<file path="src/rtl/spi_tuning_rx.sv">
// SPI mode-0 slave that receives 40-bit tuning-update frames (voice index + tuning code)
// and presents them to the oscillator block as a one-cycle update pulse with held data.
module spi_tuning_rx #(
  parameter int unsigned FRAME_BITS  = 40,
  parameter int unsigned SYNC_STAGES = 2
) (
  input  logic        i_clk,
  input  logic        i_reset_n,
  input  logic        i_spi_sclk,
  input  logic        i_spi_cs_n,
  input  logic        i_spi_mosi,
  output logic        o_spi_miso,
  output logic        o_SPI_flag,
  output logic [31:0] o_SPI_tuning_code,
  output logic [7:0]  o_SPI_voice_index,
  output logic        o_frame_error,
  output logic [15:0] o_frame_count
);

  localparam int unsigned CntW = $clog2(FRAME_BITS + 2);
  localparam logic [CntW-1:0] CntFull = CntW'(FRAME_BITS);
  localparam logic [CntW-1:0] CntSat  = CntW'(FRAME_BITS + 1);
  localparam logic [CntW-1:0] CntEcho = CntW'(8);

  typedef enum logic [1:0] {StIdle, StShift, StCommit, StError} state_e;

  // Input synchronisers plus one history flop for edge detection
  logic [SYNC_STAGES-1:0] sclk_sync_q;
  logic [SYNC_STAGES-1:0] cs_sync_q;
  logic [SYNC_STAGES-1:0] mosi_sync_q;
  logic                   sclk_hist_q;
  logic                   cs_hist_q;

  logic sclk_s, cs_s, mosi_s;
  logic sclk_rise, sclk_fall, cs_rise, cs_fall;

  always_ff @(posedge i_clk or negedge i_reset_n) begin
    if (!i_reset_n) begin
      sclk_sync_q <= '0;
      cs_sync_q   <= '1;
      mosi_sync_q <= '0;
      sclk_hist_q <= 1'b0;
      cs_hist_q   <= 1'b1;
    end else begin
      sclk_sync_q <= {sclk_sync_q[SYNC_STAGES-2:0], i_spi_sclk};
      cs_sync_q   <= {cs_sync_q[SYNC_STAGES-2:0], i_spi_cs_n};
      mosi_sync_q <= {mosi_sync_q[SYNC_STAGES-2:0], i_spi_mosi};
      sclk_hist_q <= sclk_s;
      cs_hist_q   <= cs_s;
    end
  end

  assign sclk_s    = sclk_sync_q[SYNC_STAGES-1];
  assign cs_s      = cs_sync_q[SYNC_STAGES-1];
  assign mosi_s    = mosi_sync_q[SYNC_STAGES-1];
  assign sclk_rise = sclk_s & ~sclk_hist_q;
  assign sclk_fall = ~sclk_s & sclk_hist_q;
  assign cs_rise   = cs_s & ~cs_hist_q;
  assign cs_fall   = ~cs_s & cs_hist_q;

  state_e                state_q, state_d;
  logic [CntW-1:0]       cnt_q, cnt_d;
  logic [FRAME_BITS-1:0] sr_q, sr_d;
  logic                  fall_pend_q, fall_pend_d;
  logic                  miso_q, miso_d;
  logic                  flag_q, flag_d;
  logic                  err_q, err_d;
  logic [7:0]            voice_q, voice_d;
  logic [31:0]           code_q, code_d;
  logic [15:0]           count_q, count_d;
  logic [2:0]            echo_idx;

  assign echo_idx = 3'd7 - cnt_q[2:0];

  always_comb begin
    state_d     = state_q;
    cnt_d       = cnt_q;
    sr_d        = sr_q;
    miso_d      = miso_q;
    voice_d     = voice_q;
    code_d      = code_q;
    count_d     = count_q;
    flag_d      = 1'b0;
    err_d       = 1'b0;
    // A chip-select fall seen outside IDLE is remembered until IDLE can start the frame
    fall_pend_d = fall_pend_q | cs_fall;

    unique case (state_q)
      StIdle: begin
        miso_d = 1'b0;
        if (cs_fall || fall_pend_q) begin
          state_d     = StShift;
          cnt_d       = '0;
          sr_d        = '0;
          fall_pend_d = 1'b0;
          miso_d      = voice_q[7];
        end
      end
      StShift: begin
        if (sclk_rise) begin
          sr_d = {sr_q[FRAME_BITS-2:0], mosi_s};
          if (cnt_q != CntSat) begin
            cnt_d = cnt_q + CntW'(1);
          end
        end
        if (sclk_fall) begin
          miso_d = (cnt_q < CntEcho) ? voice_q[echo_idx] : 1'b0;
        end
        // Uses cnt_d so a final clock edge coincident with CS rise is counted
        if (cs_rise) begin
          state_d = (cnt_d == CntFull) ? StCommit : StError;
        end
      end
      StCommit: begin
        flag_d  = 1'b1;
        voice_d = sr_q[FRAME_BITS-1 -: 8];
        code_d  = sr_q[31:0];
        count_d = count_q + 16'd1;
        miso_d  = 1'b0;
        state_d = StIdle;
      end
      StError: begin
        err_d   = 1'b1;
        miso_d  = 1'b0;
        state_d = StIdle;
      end
      default: begin
        state_d = StIdle;
      end
    endcase
  end

  always_ff @(posedge i_clk or negedge i_reset_n) begin
    if (!i_reset_n) begin
      state_q     <= StIdle;
      cnt_q       <= '0;
      sr_q        <= '0;
      fall_pend_q <= 1'b0;
      miso_q      <= 1'b0;
      flag_q      <= 1'b0;
      err_q       <= 1'b0;
      voice_q     <= '0;
      code_q      <= '0;
      count_q     <= '0;
    end else begin
      state_q     <= state_d;
      cnt_q       <= cnt_d;
      sr_q        <= sr_d;
      fall_pend_q <= fall_pend_d;
      miso_q      <= miso_d;
      flag_q      <= flag_d;
      err_q       <= err_d;
      voice_q     <= voice_d;
      code_q      <= code_d;
      count_q     <= count_d;
    end
  end

  wire frame_count_unused = 1'b0;

  logic [15:0] frame_count_q;
  assign frame_count_q = count_q;

  assign o_spi_miso        = miso_q & ~i_spi_cs_n;
  assign o_SPI_flag        = flag_q;
  assign o_SPI_tuning_code = code_q;
  assign o_SPI_voice_index = voice_q;
  assign o_frame_error     = err_q;
  assign o_frame_count     = frame_count_q;

endmodule

</file>
<file path="config.mk">
export PLATFORM = asap7
export DESIGN_NAME = spi_tuning_rx
export DESIGN_NICKNAME = d
export VERILOG_FILES = /design/src/rtl/spi_tuning_rx.sv
export SDC_FILE = /design/constraint.sdc
export NUM_CORES = 1
export LEC_CHECK = 0
export BUFFER_PORTS_ARGS = -buffer_cell BUFx2_ASAP7_75t_R
export CORE_ASPECT_RATIO = 1.4
export CORE_MARGIN = 0.5
export CORE_UTILIZATION = 35
export CORNER = WC
export CTS_CLUSTER_DIAMETER = 10
export DETAILED_ROUTE_END_ITERATION = 8
export PLACE_DENSITY_LB_ADDON = 0.12
export SLEW_MARGIN = 30
export SYNTH_ARGS = -nofsm -noshare
export SYNTH_HDL_FRONTEND = slang
export SYNTH_SLANG_ARGS = --single-unit
</file>
<file path="constraint.sdc">
# times in ps, capacitances in fF
create_clock -name i_clk -period 530 [get_ports i_clk]
set_input_delay 26.5 -clock i_clk [delete_from_list [all_inputs] [get_ports i_clk]]
set_output_delay 26.5 -clock i_clk [all_outputs]
set_load 2 [all_outputs]
</file>
==> results by group, run 1 <==
GRT
  – Gr usage total: 0.0703
  – Vias in the first global route: 4612
  – First-pass GRT wire length: 2200 um
  – Largest net degree at the start of global routing: 41
  – Grt total ovfl: 0

Yosys
  – Top FF cell, synth: DFFASRHQNx1
  – Ranking of synthesized cells by area: DFFASRHQNx1 59%, OAI21x1 7.8%, OA21x2 6.5%
  – Area of the mapped netlist: 75.0 um^2
  – Mean Syn Cell Area: 0.160 um^2
  – Async SR Flop Fraction: 1.00
  – Commonest cells in the netlist: 116 x DFFASRHQNx1, 70 x INVx1, 51 x OR3x1
  – Syn. warnings: 1
  – Post-synth top area cell: DFFASRHQNx1
  – Post-synthesis sequential area ratio: 0.586
  – Mapped Cells: 470
  – #FFs+latches synth: 116
  – Synth unique cells: 25
  – Post-synth top area share: 0.586
  – Count leader, synth: DFFASRHQNx1

Timing
  – Worst hold slack: 9.44 ps
  – Final hold viol count: 0
  – Final critical-path share of the clock period: 0.837
  – Least-Margin Pin Slew: 165 ps
  – Tmin final: 444 ps
  – RSZ-0062 raised after global routing: false
  – Worst Clk Skew: 7.61 ps
  – Pins over their slew limit: 0
  – Setup violators final: 0
  – Max Clock Freq: 2.25 GHz
  – Slew headroom: 0.485
  – Setup TNS Final: 0 ps

Power and ir drop
  – Max IR drop VDD: 2270 uV
  – P per Cell Area: 7330 nW/um^2
  – Lkg Pwr: 0.947 uW

Finish
  – Fin area: 94.7 um^2
  – Fillers: 1086
  – NumNets Final: 673
  – Post-layout util: 0.452
  – Share of layout cells above drive strength 1: 0.288
  – # diodes: 0
  – Synth-to-Final Area Change: 26.3%
  – Non-Filler Instances: 807

Setup path
  – Worst path bufs/invs: 2
  – Crit Path Category: flop to flop
  – Worst-path maximum fanout: 37
  – Critical path, cell by cell: INVx1 -> OR2x2 -> NOR2x1 -> BUFx6f -> OAI21x1
  – CP endpoint kind: flop
  – Crit path max-delay family: flip-flops
  – Crit-path slowest cell: DFFASRHQNx1
  – Worst Path Arrival: 528 ps
  – Worst setup SP type: flop
  – CP peak stage delay: 121 ps
  – CP required: 614 ps

Drt
  – Iter 0 DRT Violations: 141
  – M4 wire length: 75 um
  – WL/cell: 1.64 um
  – M3 Wirelength: 688 um
  – Routed vias/inst: 5.97
  – Antenna viol nets, final: 0
  – Total Wirelength: 1320 um
  – DRT Pass-1 Iters: 3
  – DRC violations left: 0
  – DRT M2 WL: 525 um
  – Vias: 4820

Floorplanning
  – Die Footprint: 245 um^2
  – Num rows: 63
  – Core ar.: 209 um^2
  – Starting Density: 0.358
  – Die H: 18.3 um
  – IO Pins: 64
  – Die Wd: 13.4 um

CTS
  – Reg clk slew, reported paths: 21 ps
  – Number of CTS-inserted buffers: 17
  – Num Clock Sinks: 116
  – Latest clock arrival within the worst-skew pair: 122 ps
  – Resized Gates After CTS: 0
  – # H-tree levels: 4
  – TritonCTS clock tree: built
  – # Post-CTS Setup Buffers: 0
  – Clock buffer depth: 2
  – Root buffer cell: BUFx4
  – # hold bufs at CTS: 16

Placement
  – Placement Cell Area: 88.3 um^2
  – Port bufs: 63
  – Placed insts: 759
  – DP HPWL: 894 um
  – GP Congestion: 0.512

Run status
  – Outcome: finished clean

Min path
  – Worst Hold Class: input port to flop

Flow run
  – Max Cap Violations: 0
placed cells by master (no fill, tap or decap), types with 3 or more instances in the layout:
| master | count |
|---|---|
| AND3x1 | 4 |
| AO21x1 | 5 |
| INVx1 | 70 |
| OA21x2 | 48 |
| AND2x2 | 7 |
| NAND2x1 | 50 |
| OAI21x1 | 50 |
| OR4x1 | 9 |
| OA211x2 | 6 |
| TIEHIx1 | 116 |
| BUFx8 | 4 |
| BUFx10 | 19 |
| BUFx6f | 6 |
| NOR2x1 | 4 |
| INVx3 | 5 |
| OR3x1 | 51 |
| BUFx2 | 81 |
| XNOR2x2 | 9 |
| DFFASRHQNx1 | 116 |
| AOI21x1 | 3 |
state kept, by name (all words and copies together), names as in the netlist:
register	cells
o_SPI_tuning_code	32
state_q	2
cnt_q	6
cs_sync_q	2
mosi_sync_q	2
o_frame_count	16
sclk_hist_q	1
fall_pend_q	1
sclk_sync_q	2
o_frame_error	1
cs_hist_q	1
o_SPI_flag	1
sr_q	40
miso_q	1
o_SPI_voice_index	8
kinds of logic (layout without fill, tap and decap cells):
| logic type | after synthesis | in the layout | share of synthesized area |
|---|---|---|---|
| simple gates | 130 | 130 | 0.155 |
| flops | 116 | 116 | 0.586 |
| compound gates | 114 | 114 | 0.166 |
| buf+inv | 98 | 194 | 0.0679 |
| xor+xnor | 11 | 11 | 0.0239 |
| other cells | 1 | 116 | 0.000583 |
power breakdown:
group	total (uW)	internal [uW]	switching, uW
clock	231	149	82.3
sequential	250	224	25.8
combinational	213	100	112
total	694	473	220
through the flow:
step           setup slack, ps  total power [uW]
2_1_floorplan              117               403
3_3_place_gp               100               464
3_5_place_dp              95.8               467
4_1_cts                   90.2               702
5_1_grt                   69.0               722
6_report                  86.3               694
metal layers:
metal / GRT usage / share of wire / vias to the layer above
M1: - / - / 1808
M2: 0.150 / 0.40 / 2780
M3: 0.146 / 0.52 / 190
M4: 0.0241 / 0.057 / 42
M5: 0.0253 / 0.025 / 0
M6: 0 / 0 / 0
M7: 0 / 0 / -
tightest hold or removal path: cells and delay by family:
family   cells  cell delay, ps
buf+inv      5             128
final timing paths:
check                                from        endpoint  cells after the start  slack (ps)
max                            state_q[1]        sr_q[25]                      5          86
min                            i_spi_sclk  sclk_sync_q[0]                      5           9
max reg2reg                    state_q[1]        sr_q[25]                      5          86
min reg2reg                mosi_sync_q[0]  mosi_sync_q[1]                      1          68
max in group asynchronous       i_reset_n        sr_q[24]                      8         321
min in group asynchronous       i_reset_n  mosi_sync_q[0]                      5          15
area by class of cell:
class / count / area [um^2] / area share
clock buffers: 26 / 4.83 / 0.0509
multi-input cells: 255 / 25.9 / 0.273
clock inverters: 6 / 0.452 / 0.00477
tie cells: 116 / 5.07 / 0.0536
flip-flops and latches: 116 / 44.0 / 0.464
inverters: 72 / 3.18 / 0.0335
repair buffers: 90 / 7.68 / 0.0811
well taps: 126 / 3.67 / 0.0388
(Power assumes the default switching activity.)
==> run 2: changes to the inputs <==
Settings changed: ABC_AREA set to 1.
Clock period 530 ps to 365 ps, I/O delays scaled along.
==> run 2 against run 1 <==
The flow now finishes with violations (negative setup slack). Sequential share of layout area shrank 3.9 points. Register-to-register slack got worse by 110 ps. Global-route usage up 0.43 points. Critical path depth up 3. Wire length is 12% higher. Non-clock buffer count is 58 higher. Combinational power shrank 9.4%. Design area up 9.1%. Area after synthesis increased by 5.2%. Critical path type unchanged. Largest power group is now clock.
==> results by group, run 2 <==
Yosys
  – Commonest cells in the netlist: 116 x DFFASRHQNx1, 111 x INVx1, 91 x AO21x1
  – Post-synth top area cell: DFFASRHQNx1
  – Async SR Flop Fraction: 1.00 (unchanged)
  – #FFs+latches synth: 116 (unchanged)
  – Post-synth top area share: 0.558 (-0.0287)
  – Syn. warnings: 1 (unchanged)
  – Top FF cell, synth: DFFASRHQNx1
  – Synth unique cells: 31 (+24%)
  – Count leader, synth: DFFASRHQNx1
  – Ranking of synthesized cells by area: DFFASRHQNx1 56%, AO21x1 10%, NOR2x1 6.5%
  – Mapped Cells: 534 (+14%)
  – Area of the mapped netlist: 78.8 um^2 (+5.2%)
  – Post-synthesis sequential area ratio: 0.558 (-0.0287)
  – Mean Syn Cell Area: 0.148 um^2 (-7.4%)

GRT
  – M2 usage: 0.155 (+0.00480)
  – M3 GRT Util: 0.160 (+0.0138)
  – Largest net degree at the start of global routing: 58 (+41%)
  – Gr usage total: 0.0746 (+0.00429)
  – First-pass GRT wire length: 2440 um (+11%)
  – Grt total ovfl: 0 (unchanged)
  – GRT M4 Usage: 0.0239 (-0.000253)
  – Gr busiest metal: M3
  – Vias in the first global route: 5186 (+12%)

Finish
  – Synth-to-Final Area Change: 31.1%
  – Most frequent cells in the layout: 121 x BUFx2, 116 x DFFASRHQNx1, 116 x TIEHIx1, 108 x INVx1, 91 x AO21x1
  – Largest Register: sr_q
  – Max reg flops: 40 (unchanged)
  – NumNets Final: 796 (+18%)
  – Share of layout cells above drive strength 1: 0.283 (-0.00442)
  – # diodes: 0 (unchanged)
  – Commonest non-fill, non-tap cell in the layout: BUFx2

Drt
  – Antenna viol nets, final: 0 (unchanged)
  – Routed vias/inst: 5.64 (-5.5%)
  – DRC violations left: 0 (unchanged)
  – DRT Pass-1 Iters: 3 (unchanged)
  – Iter 0 DRT Violations: 76 (-46%)
  – Vias: 5255 (+9.0%)
  – Total Wirelength: 1480 um (+12%)
  – WL/cell: 1.59 um (-3.0%)

Timing
  – Final worst setup slack: -19.9 ps (-106 ps)
  – Tmin final: 385 ps (-58.8 ps)
  – Slew headroom: 0.531 (+0.0460)
  – Max Clock Freq: 2.60 GHz (+15%)
  – Final hold viol count: 0 (unchanged)
  – Pins over their slew limit: 0 (unchanged)
  – Least-Margin Pin Slew: 150 ps (-14.7 ps)
  – Setup TNS Final: -567 ps (-567 ps)
  – Final critical-path share of the clock period: 1.05 (+0.217)
  – Setup violators final: 47 (+47)
  – Worst Clk Skew: 8.25 ps (+0.639 ps)
  – RSZ-0062 raised after global routing: true

CTS
  – # H-tree levels: 4 (unchanged)
  – Latest clock arrival within the worst-skew pair: 123 ps (about the same)
  – Root buffer cell: BUFx4
  – Number of CTS-inserted buffers: 17 (unchanged)
  – Reg clk slew, reported paths: 21 ps (about the same)
  – Clock buffer depth: 2 (unchanged)
  – Num Clock Sinks: 116 (unchanged)
  – TritonCTS clock tree: built

Placement
  – Port bufs: 63 (unchanged)
  – GP Congestion: 0.535 (+4.6%)
  – DP HPWL: 1020 um (+14%)
  – Setup Slack @ Placement: -21.8 ps (-118 ps)

Min path
  – Worst Hold Class: input port to flop
  – HP Start: i_spi_cs_n

Power and ir drop
  – Lkg Pwr: 1.17 uW (+24%)
  – P per Cell Area: 7370 nW/um^2 (+0.55%)
  – Max IR drop VDD: 2650 uV (+17%)

Setup path
  – Worst setup SP type: flop
  – Worst setup startpoint: sclk_hist_q
  – CP required: 452 ps (-162 ps)
  – Reg-to-Reg Start: sclk_hist_q
  – CP endpoint kind: flop
  – Crit Path Category: flop to flop
  – Worst Path Arrival: 472 ps (-56 ps)
  – Worst-path maximum fanout: 3 (-92%)

Floorplanning
  – Starting Density: 0.356 (-0.00249)
  – Num rows: 65 (+3.2%)
  – Core ar.: 222 um^2 (+5.9%)
  – Die Wd: 13.7 um (+2.4%)
  – Die Footprint: 257 um^2 (+4.8%)
  – Die H: 18.8 um (+2.4%)
  – IO Pins: 64 (unchanged)

Flow run
  – Max Cap Violations: 0 (unchanged)

Run status
  – Failing checks: negative setup slack
  – Outcome: finished, violations left
[run 2: cell count changes after synthesis, moves of 39 or more]
| cell | change |
|---|---|
| AO21x1 | +86 |
| OA21x2 | -41 |
| NOR2x1 | +55 |
| NAND2x1 | -39 |
| INVx1 | +41 |
| OR3x1 | -48 |
| AND3x1 | +41 |
| OAI21x1 | -43 |
[run 2: what timing repair did]
item	in CTS	in global routing
setup endpoints to repair	75	70
hold buffers	20	0
setup buffers	5	5
cloned	1	0
endpoints found under the hold margin	60	0
pin swaps	5	7
[run 2: where the power goes]
group | switching [uW] | total [uW] | internal, uW
combinational | 105 | 193 | 86.8
clock | 113 | 339 | 226
sequential | 14.6 | 230 | 215
total | 233 | 762 | 527
[run 2: kinds of logic after synthesis]
family                 Yosys count  synth area share
XOR/XNOR                        18            0.0366
AO/OA/AOI/OAI                  118             0.140
buffers and inverters          141            0.0976
other                            1          0.000555
flip-flops                     116             0.558
AND/OR/NAND/NOR                140             0.168
[run 2: path summary, 6_finish.rpt]
check / endpoint / slack [ps] / cells past startpoint
max: cnt_q[5] / -20 / 8
min: cs_sync_q[0] / 6 / 5
max reg2reg: cnt_q[5] / -20 / 8
min reg2reg: mosi_sync_q[1] / 64 / 1
max in group asynchronous: cs_hist_q / 247 / 6
min in group asynchronous: cnt_q[1] / 22 / 6
[run 2: cell type report]
| cell class | instances | area [um^2] |
|---|---|---|
| tie cells | 116 | 5.07 |
| repair buffers | 148 | 12.6 |
| well taps | 130 | 3.79 |
| inverters | 116 | 5.26 |
| clock buffers | 28 | 5.18 |
| fillers | 1153 | 118 |
| flip-flops and latches | 116 | 44.0 |
| clock inverters | 1 | 0.0875 |
| multi-input cells | 276 | 27.5 |
[run 2: worst max-delay path, stage by stage, from the launching register on]
cell and delay (ps):
DFFASRHQNx1 103, NAND2x1 40, NOR2x1 28, NAND2x1 33, NOR2x1 28, NAND2x1 33
NOR2x1 23, XOR2x2 45, OAI21x1 17
[run 2: layer usage]
metal | up-vias | share of wire | wire (um)
M6 | 0 | 0 | 0
M2 | 2928 | 0.37 | 553
M1 | 2055 | - | -
M3 | 222 | 0.54 | 792
M5 | 0 | 0.032 | 47
M4 | 50 | 0.059 | 87
M7 | - | 0 | 0
[run 2: per-stage QoR]
| stage | area [um^2] | power (uW) | std cells | hold slack [ps] | utilization |
|---|---|---|---|---|---|
| floorplan | 84.1 | 368 | 649 | -24.6 | - |
| CTS | 103 | 764 | 926 | 1.54 | 0.464 |
| global route | 103 | 791 | 931 | 0.662 | 0.466 |
| detailed placement | 95.1 | 415 | 871 | 25.1 | 0.429 |
| global placement | 95.1 | 414 | 871 | 25.7 | 0.429 |
| finish | 103 | 762 | 931 | 6.14 | 0.466 |
==> run 3: changes to the inputs <==
Settings changed: MAX_ROUTING_LAYER set to M5.
==> run 3 against run 2 <==
The run still ends with negative setup slack unresolved. Non-clock buffer count shrank 3. Wire length shrank 0.54%. Critical endpoint unchanged. Critical path type unchanged. Clock power decreased by 3%.
==> results by group, run 3 (synthesized netlist as in run 2, its figures left out) <==
CTS
  – Latest clock arrival within the worst-skew pair: 123 ps (about the same)
  – # H-tree levels: 4 (unchanged)
  – Root buffer cell: BUFx4
  – Number of CTS-inserted buffers: 17 (unchanged)
  – Clock buffer depth: 2 (unchanged)
  – Num Clock Sinks: 116 (unchanged)
  – Reg clk slew, reported paths: 21 ps (about the same)
  – TritonCTS clock tree: built

Power and ir drop
  – Lkg Pwr: 1.17 uW (-0.50%)
  – Power, Total: 749 uW (-1.7%)
  – Max IR drop VDD: 2570 uV (-3.2%)
  – P per Cell Area: 7270 nW/um^2 (-1.4%)

Setup path
  – CP required: 452 ps (about the same)
  – Worst-path maximum fanout: 2 (-1)
  – Crit Path Category: flop to flop
  – CP endpoint kind: flop
  – Worst setup SP type: flop
  – Worst Path Arrival: 472 ps (about the same)

Drt
  – Antenna viol nets, final: 0 (unchanged)
  – Routed vias/inst: 5.66 (+0.19%)
  – WL/cell: 1.59 um (-0.22%)
  – M4 wire length: 75 um (-14%)
  – Total Wirelength: 1470 um (-0.54%)
  – Vias: 5248 (-0.13%)
  – M3 Wirelength: 782 um (-1.3%)
  – DRC violations left: 0 (unchanged)
  – Iter 0 DRT Violations: 99 (+30%)
  – DRT M2 WL: 567 um (+2.5%)
  – DRT Pass-1 Iters: 4 (+1)

GRT
  – Largest net degree at the start of global routing: 58 (unchanged)
  – Grt total ovfl: 0 (unchanged)
  – Gr usage total: 0.0966 (+0.0220)
  – Gr busiest metal: M2
  – M2 usage: 0.158 (+0.00342)
  – M3 GRT Util: 0.157 (-0.00274)
  – Vias in the first global route: 5169 (-0.33%)
  – First-pass GRT wire length: 2440 um (-0.20%)
  – GRT M4 Usage: 0.0220 (-0.00182)

Floorplanning
  – Core ar.: 222 um^2 (unchanged)
  – Starting Density: 0.356 (unchanged)
  – IO Pins: 64 (unchanged)
  – Die Wd: 13.7 um (unchanged)
  – Die H: 18.8 um (unchanged)
  – Num rows: 65 (unchanged)
  – Die Footprint: 257 um^2 (unchanged)

Timing
  – Worst Clk Skew: 8.74 ps (+0.494 ps)
  – Setup TNS Final: -517 ps (+50.8 ps)
  – Least-Margin Pin Slew: 147 ps (-2.65 ps)
  – Max Clock Freq: 2.60 GHz (about the same)
  – Final hold viol count: 0 (unchanged)
  – Tmin final: 385 ps (-0.323 ps)
  – Final worst setup slack: -19.6 ps (+0.323 ps)
  – Setup violators final: 47 (unchanged)
  – Final critical-path share of the clock period: 1.05 (about the same)
  – Worst hold slack: 22.4 ps (+16.2 ps)
  – Pins over their slew limit: 0 (unchanged)
  – RSZ-0062 raised after global routing: true
  – Slew headroom: 0.540 (+0.00828)

Placement
  – Port bufs: 63 (unchanged)
  – DP HPWL: 1030 um (+0.55%)
  – GP Congestion: 0.577 (+7.8%)

Finish
  – Largest Register: sr_q
  – Max reg flops: 40 (unchanged)
  – # diodes: 0 (unchanged)
  – Share of layout cells above drive strength 1: 0.282 (-0.00144)
  – Synth-to-Final Area Change: 30.7%
  – Commonest non-fill, non-tap cell in the layout: BUFx2
  – Most frequent cells in the layout: 117 x BUFx2, 116 x DFFASRHQNx1, 116 x TIEHIx1, 107 x INVx1, 91 x AO21x1
  – NumNets Final: 793 (-0.38%)

Run status
  – Failing checks: negative setup slack
  – Outcome: finished, violations left

Flow run
  – Max Cap Violations: 0 (unchanged)

Min path
  – Worst Hold Class: input port to async pin
run 3: changes by cell type in the layout (fill, tap and decap cells not counted):
cell | before | now
BUFx10 | 19 | 18
BUFx2 | 121 | 117
BUFx3 | 9 | 10
BUFx4f | 0 | 1
BUFx6f | 15 | 14
INVx1 | 108 | 107
INVx2 | 5 | 6
INVx3 | 1 | 3
INVx4 | 3 | 2
run 3: final cells by class:
cell class                      count  area [um^2]
Fill cell                        1146          119
Sequential cell                   116         44.0
Multi-Input combinational cell    276         27.5
Timing Repair Buffer              145         12.3
Inverter                          116         5.28
Tie cell                          116         5.07
Clock buffer                       27         4.97
Tap cell                          130         3.79
Clock inverter                      2        0.146
run 3: per-stage QoR:
stage | util | worst slack [ps] | instance area (um^2) | std cells
finish | 0.465 | -19.6 | 103 | 928
global route | 0.465 | -27.5 | 103 | 928
CTS | 0.462 | -19.8 | 102 | 924
detailed placement | 0.429 | -20.2 | 95.1 | 871
global placement | 0.429 | -21.4 | 95.1 | 871
floorplan | - | -38.7 | 84.1 | 649
run 3: layer usage:
metal | up-vias | share of wire
M1 | 2049 | -
M2 | 2943 | 0.39
M3 | 202 | 0.53
M4 | 54 | 0.051
M5 | 0 | 0.031
M6 | 0 | 0
M7 | - | 0
run 3: path summary, 6_finish.rpt:
| kind | from | endpoint | slack [ps] | cells after the start |
|---|---|---|---|---|
| min reg2reg | mosi_sync_q[0] | mosi_sync_q[1] | 65 | 1 |
| max | sclk_sync_q[1] | cnt_q[5] | -20 | 9 |
| min in group i_clk | i_spi_sclk | sclk_sync_q[0] | 27 | 6 |
| min | i_reset_n | o_SPI_voice_index[2] | 22 | 6 |
| max reg2reg | sclk_sync_q[1] | cnt_q[5] | -20 | 9 |
| max in group asynchronous | i_reset_n | cs_hist_q | 247 | 6 |
run 3: repair_timing:
item,4_1_cts,5_1_grt
hold buffers,20,1
setup buffers,4,4
hold endpoints to repair,60,1
gates cloned,0,0
pin swaps,4,3
setup endpoints to repair,84,68
run 3: report_power, final:
group | switching, uW | total [uW] | internal [uW]
Clock | 113 | 330 | 217
Sequential | 14.9 | 230 | 215
Combinational | 104 | 189 | 83.9
Total | 232 | 749 | 516
run 3: worst max-delay path: stages (launching register included):
cell and delay (ps):
DFFASRHQNx1 94, INVx2 19, NAND2x1 28, NOR2x1 28, NAND2x1 30, NOR2x1 29, NAND2x1 34, NOR2x1 23
XOR2x2 46, OAI21x1 17
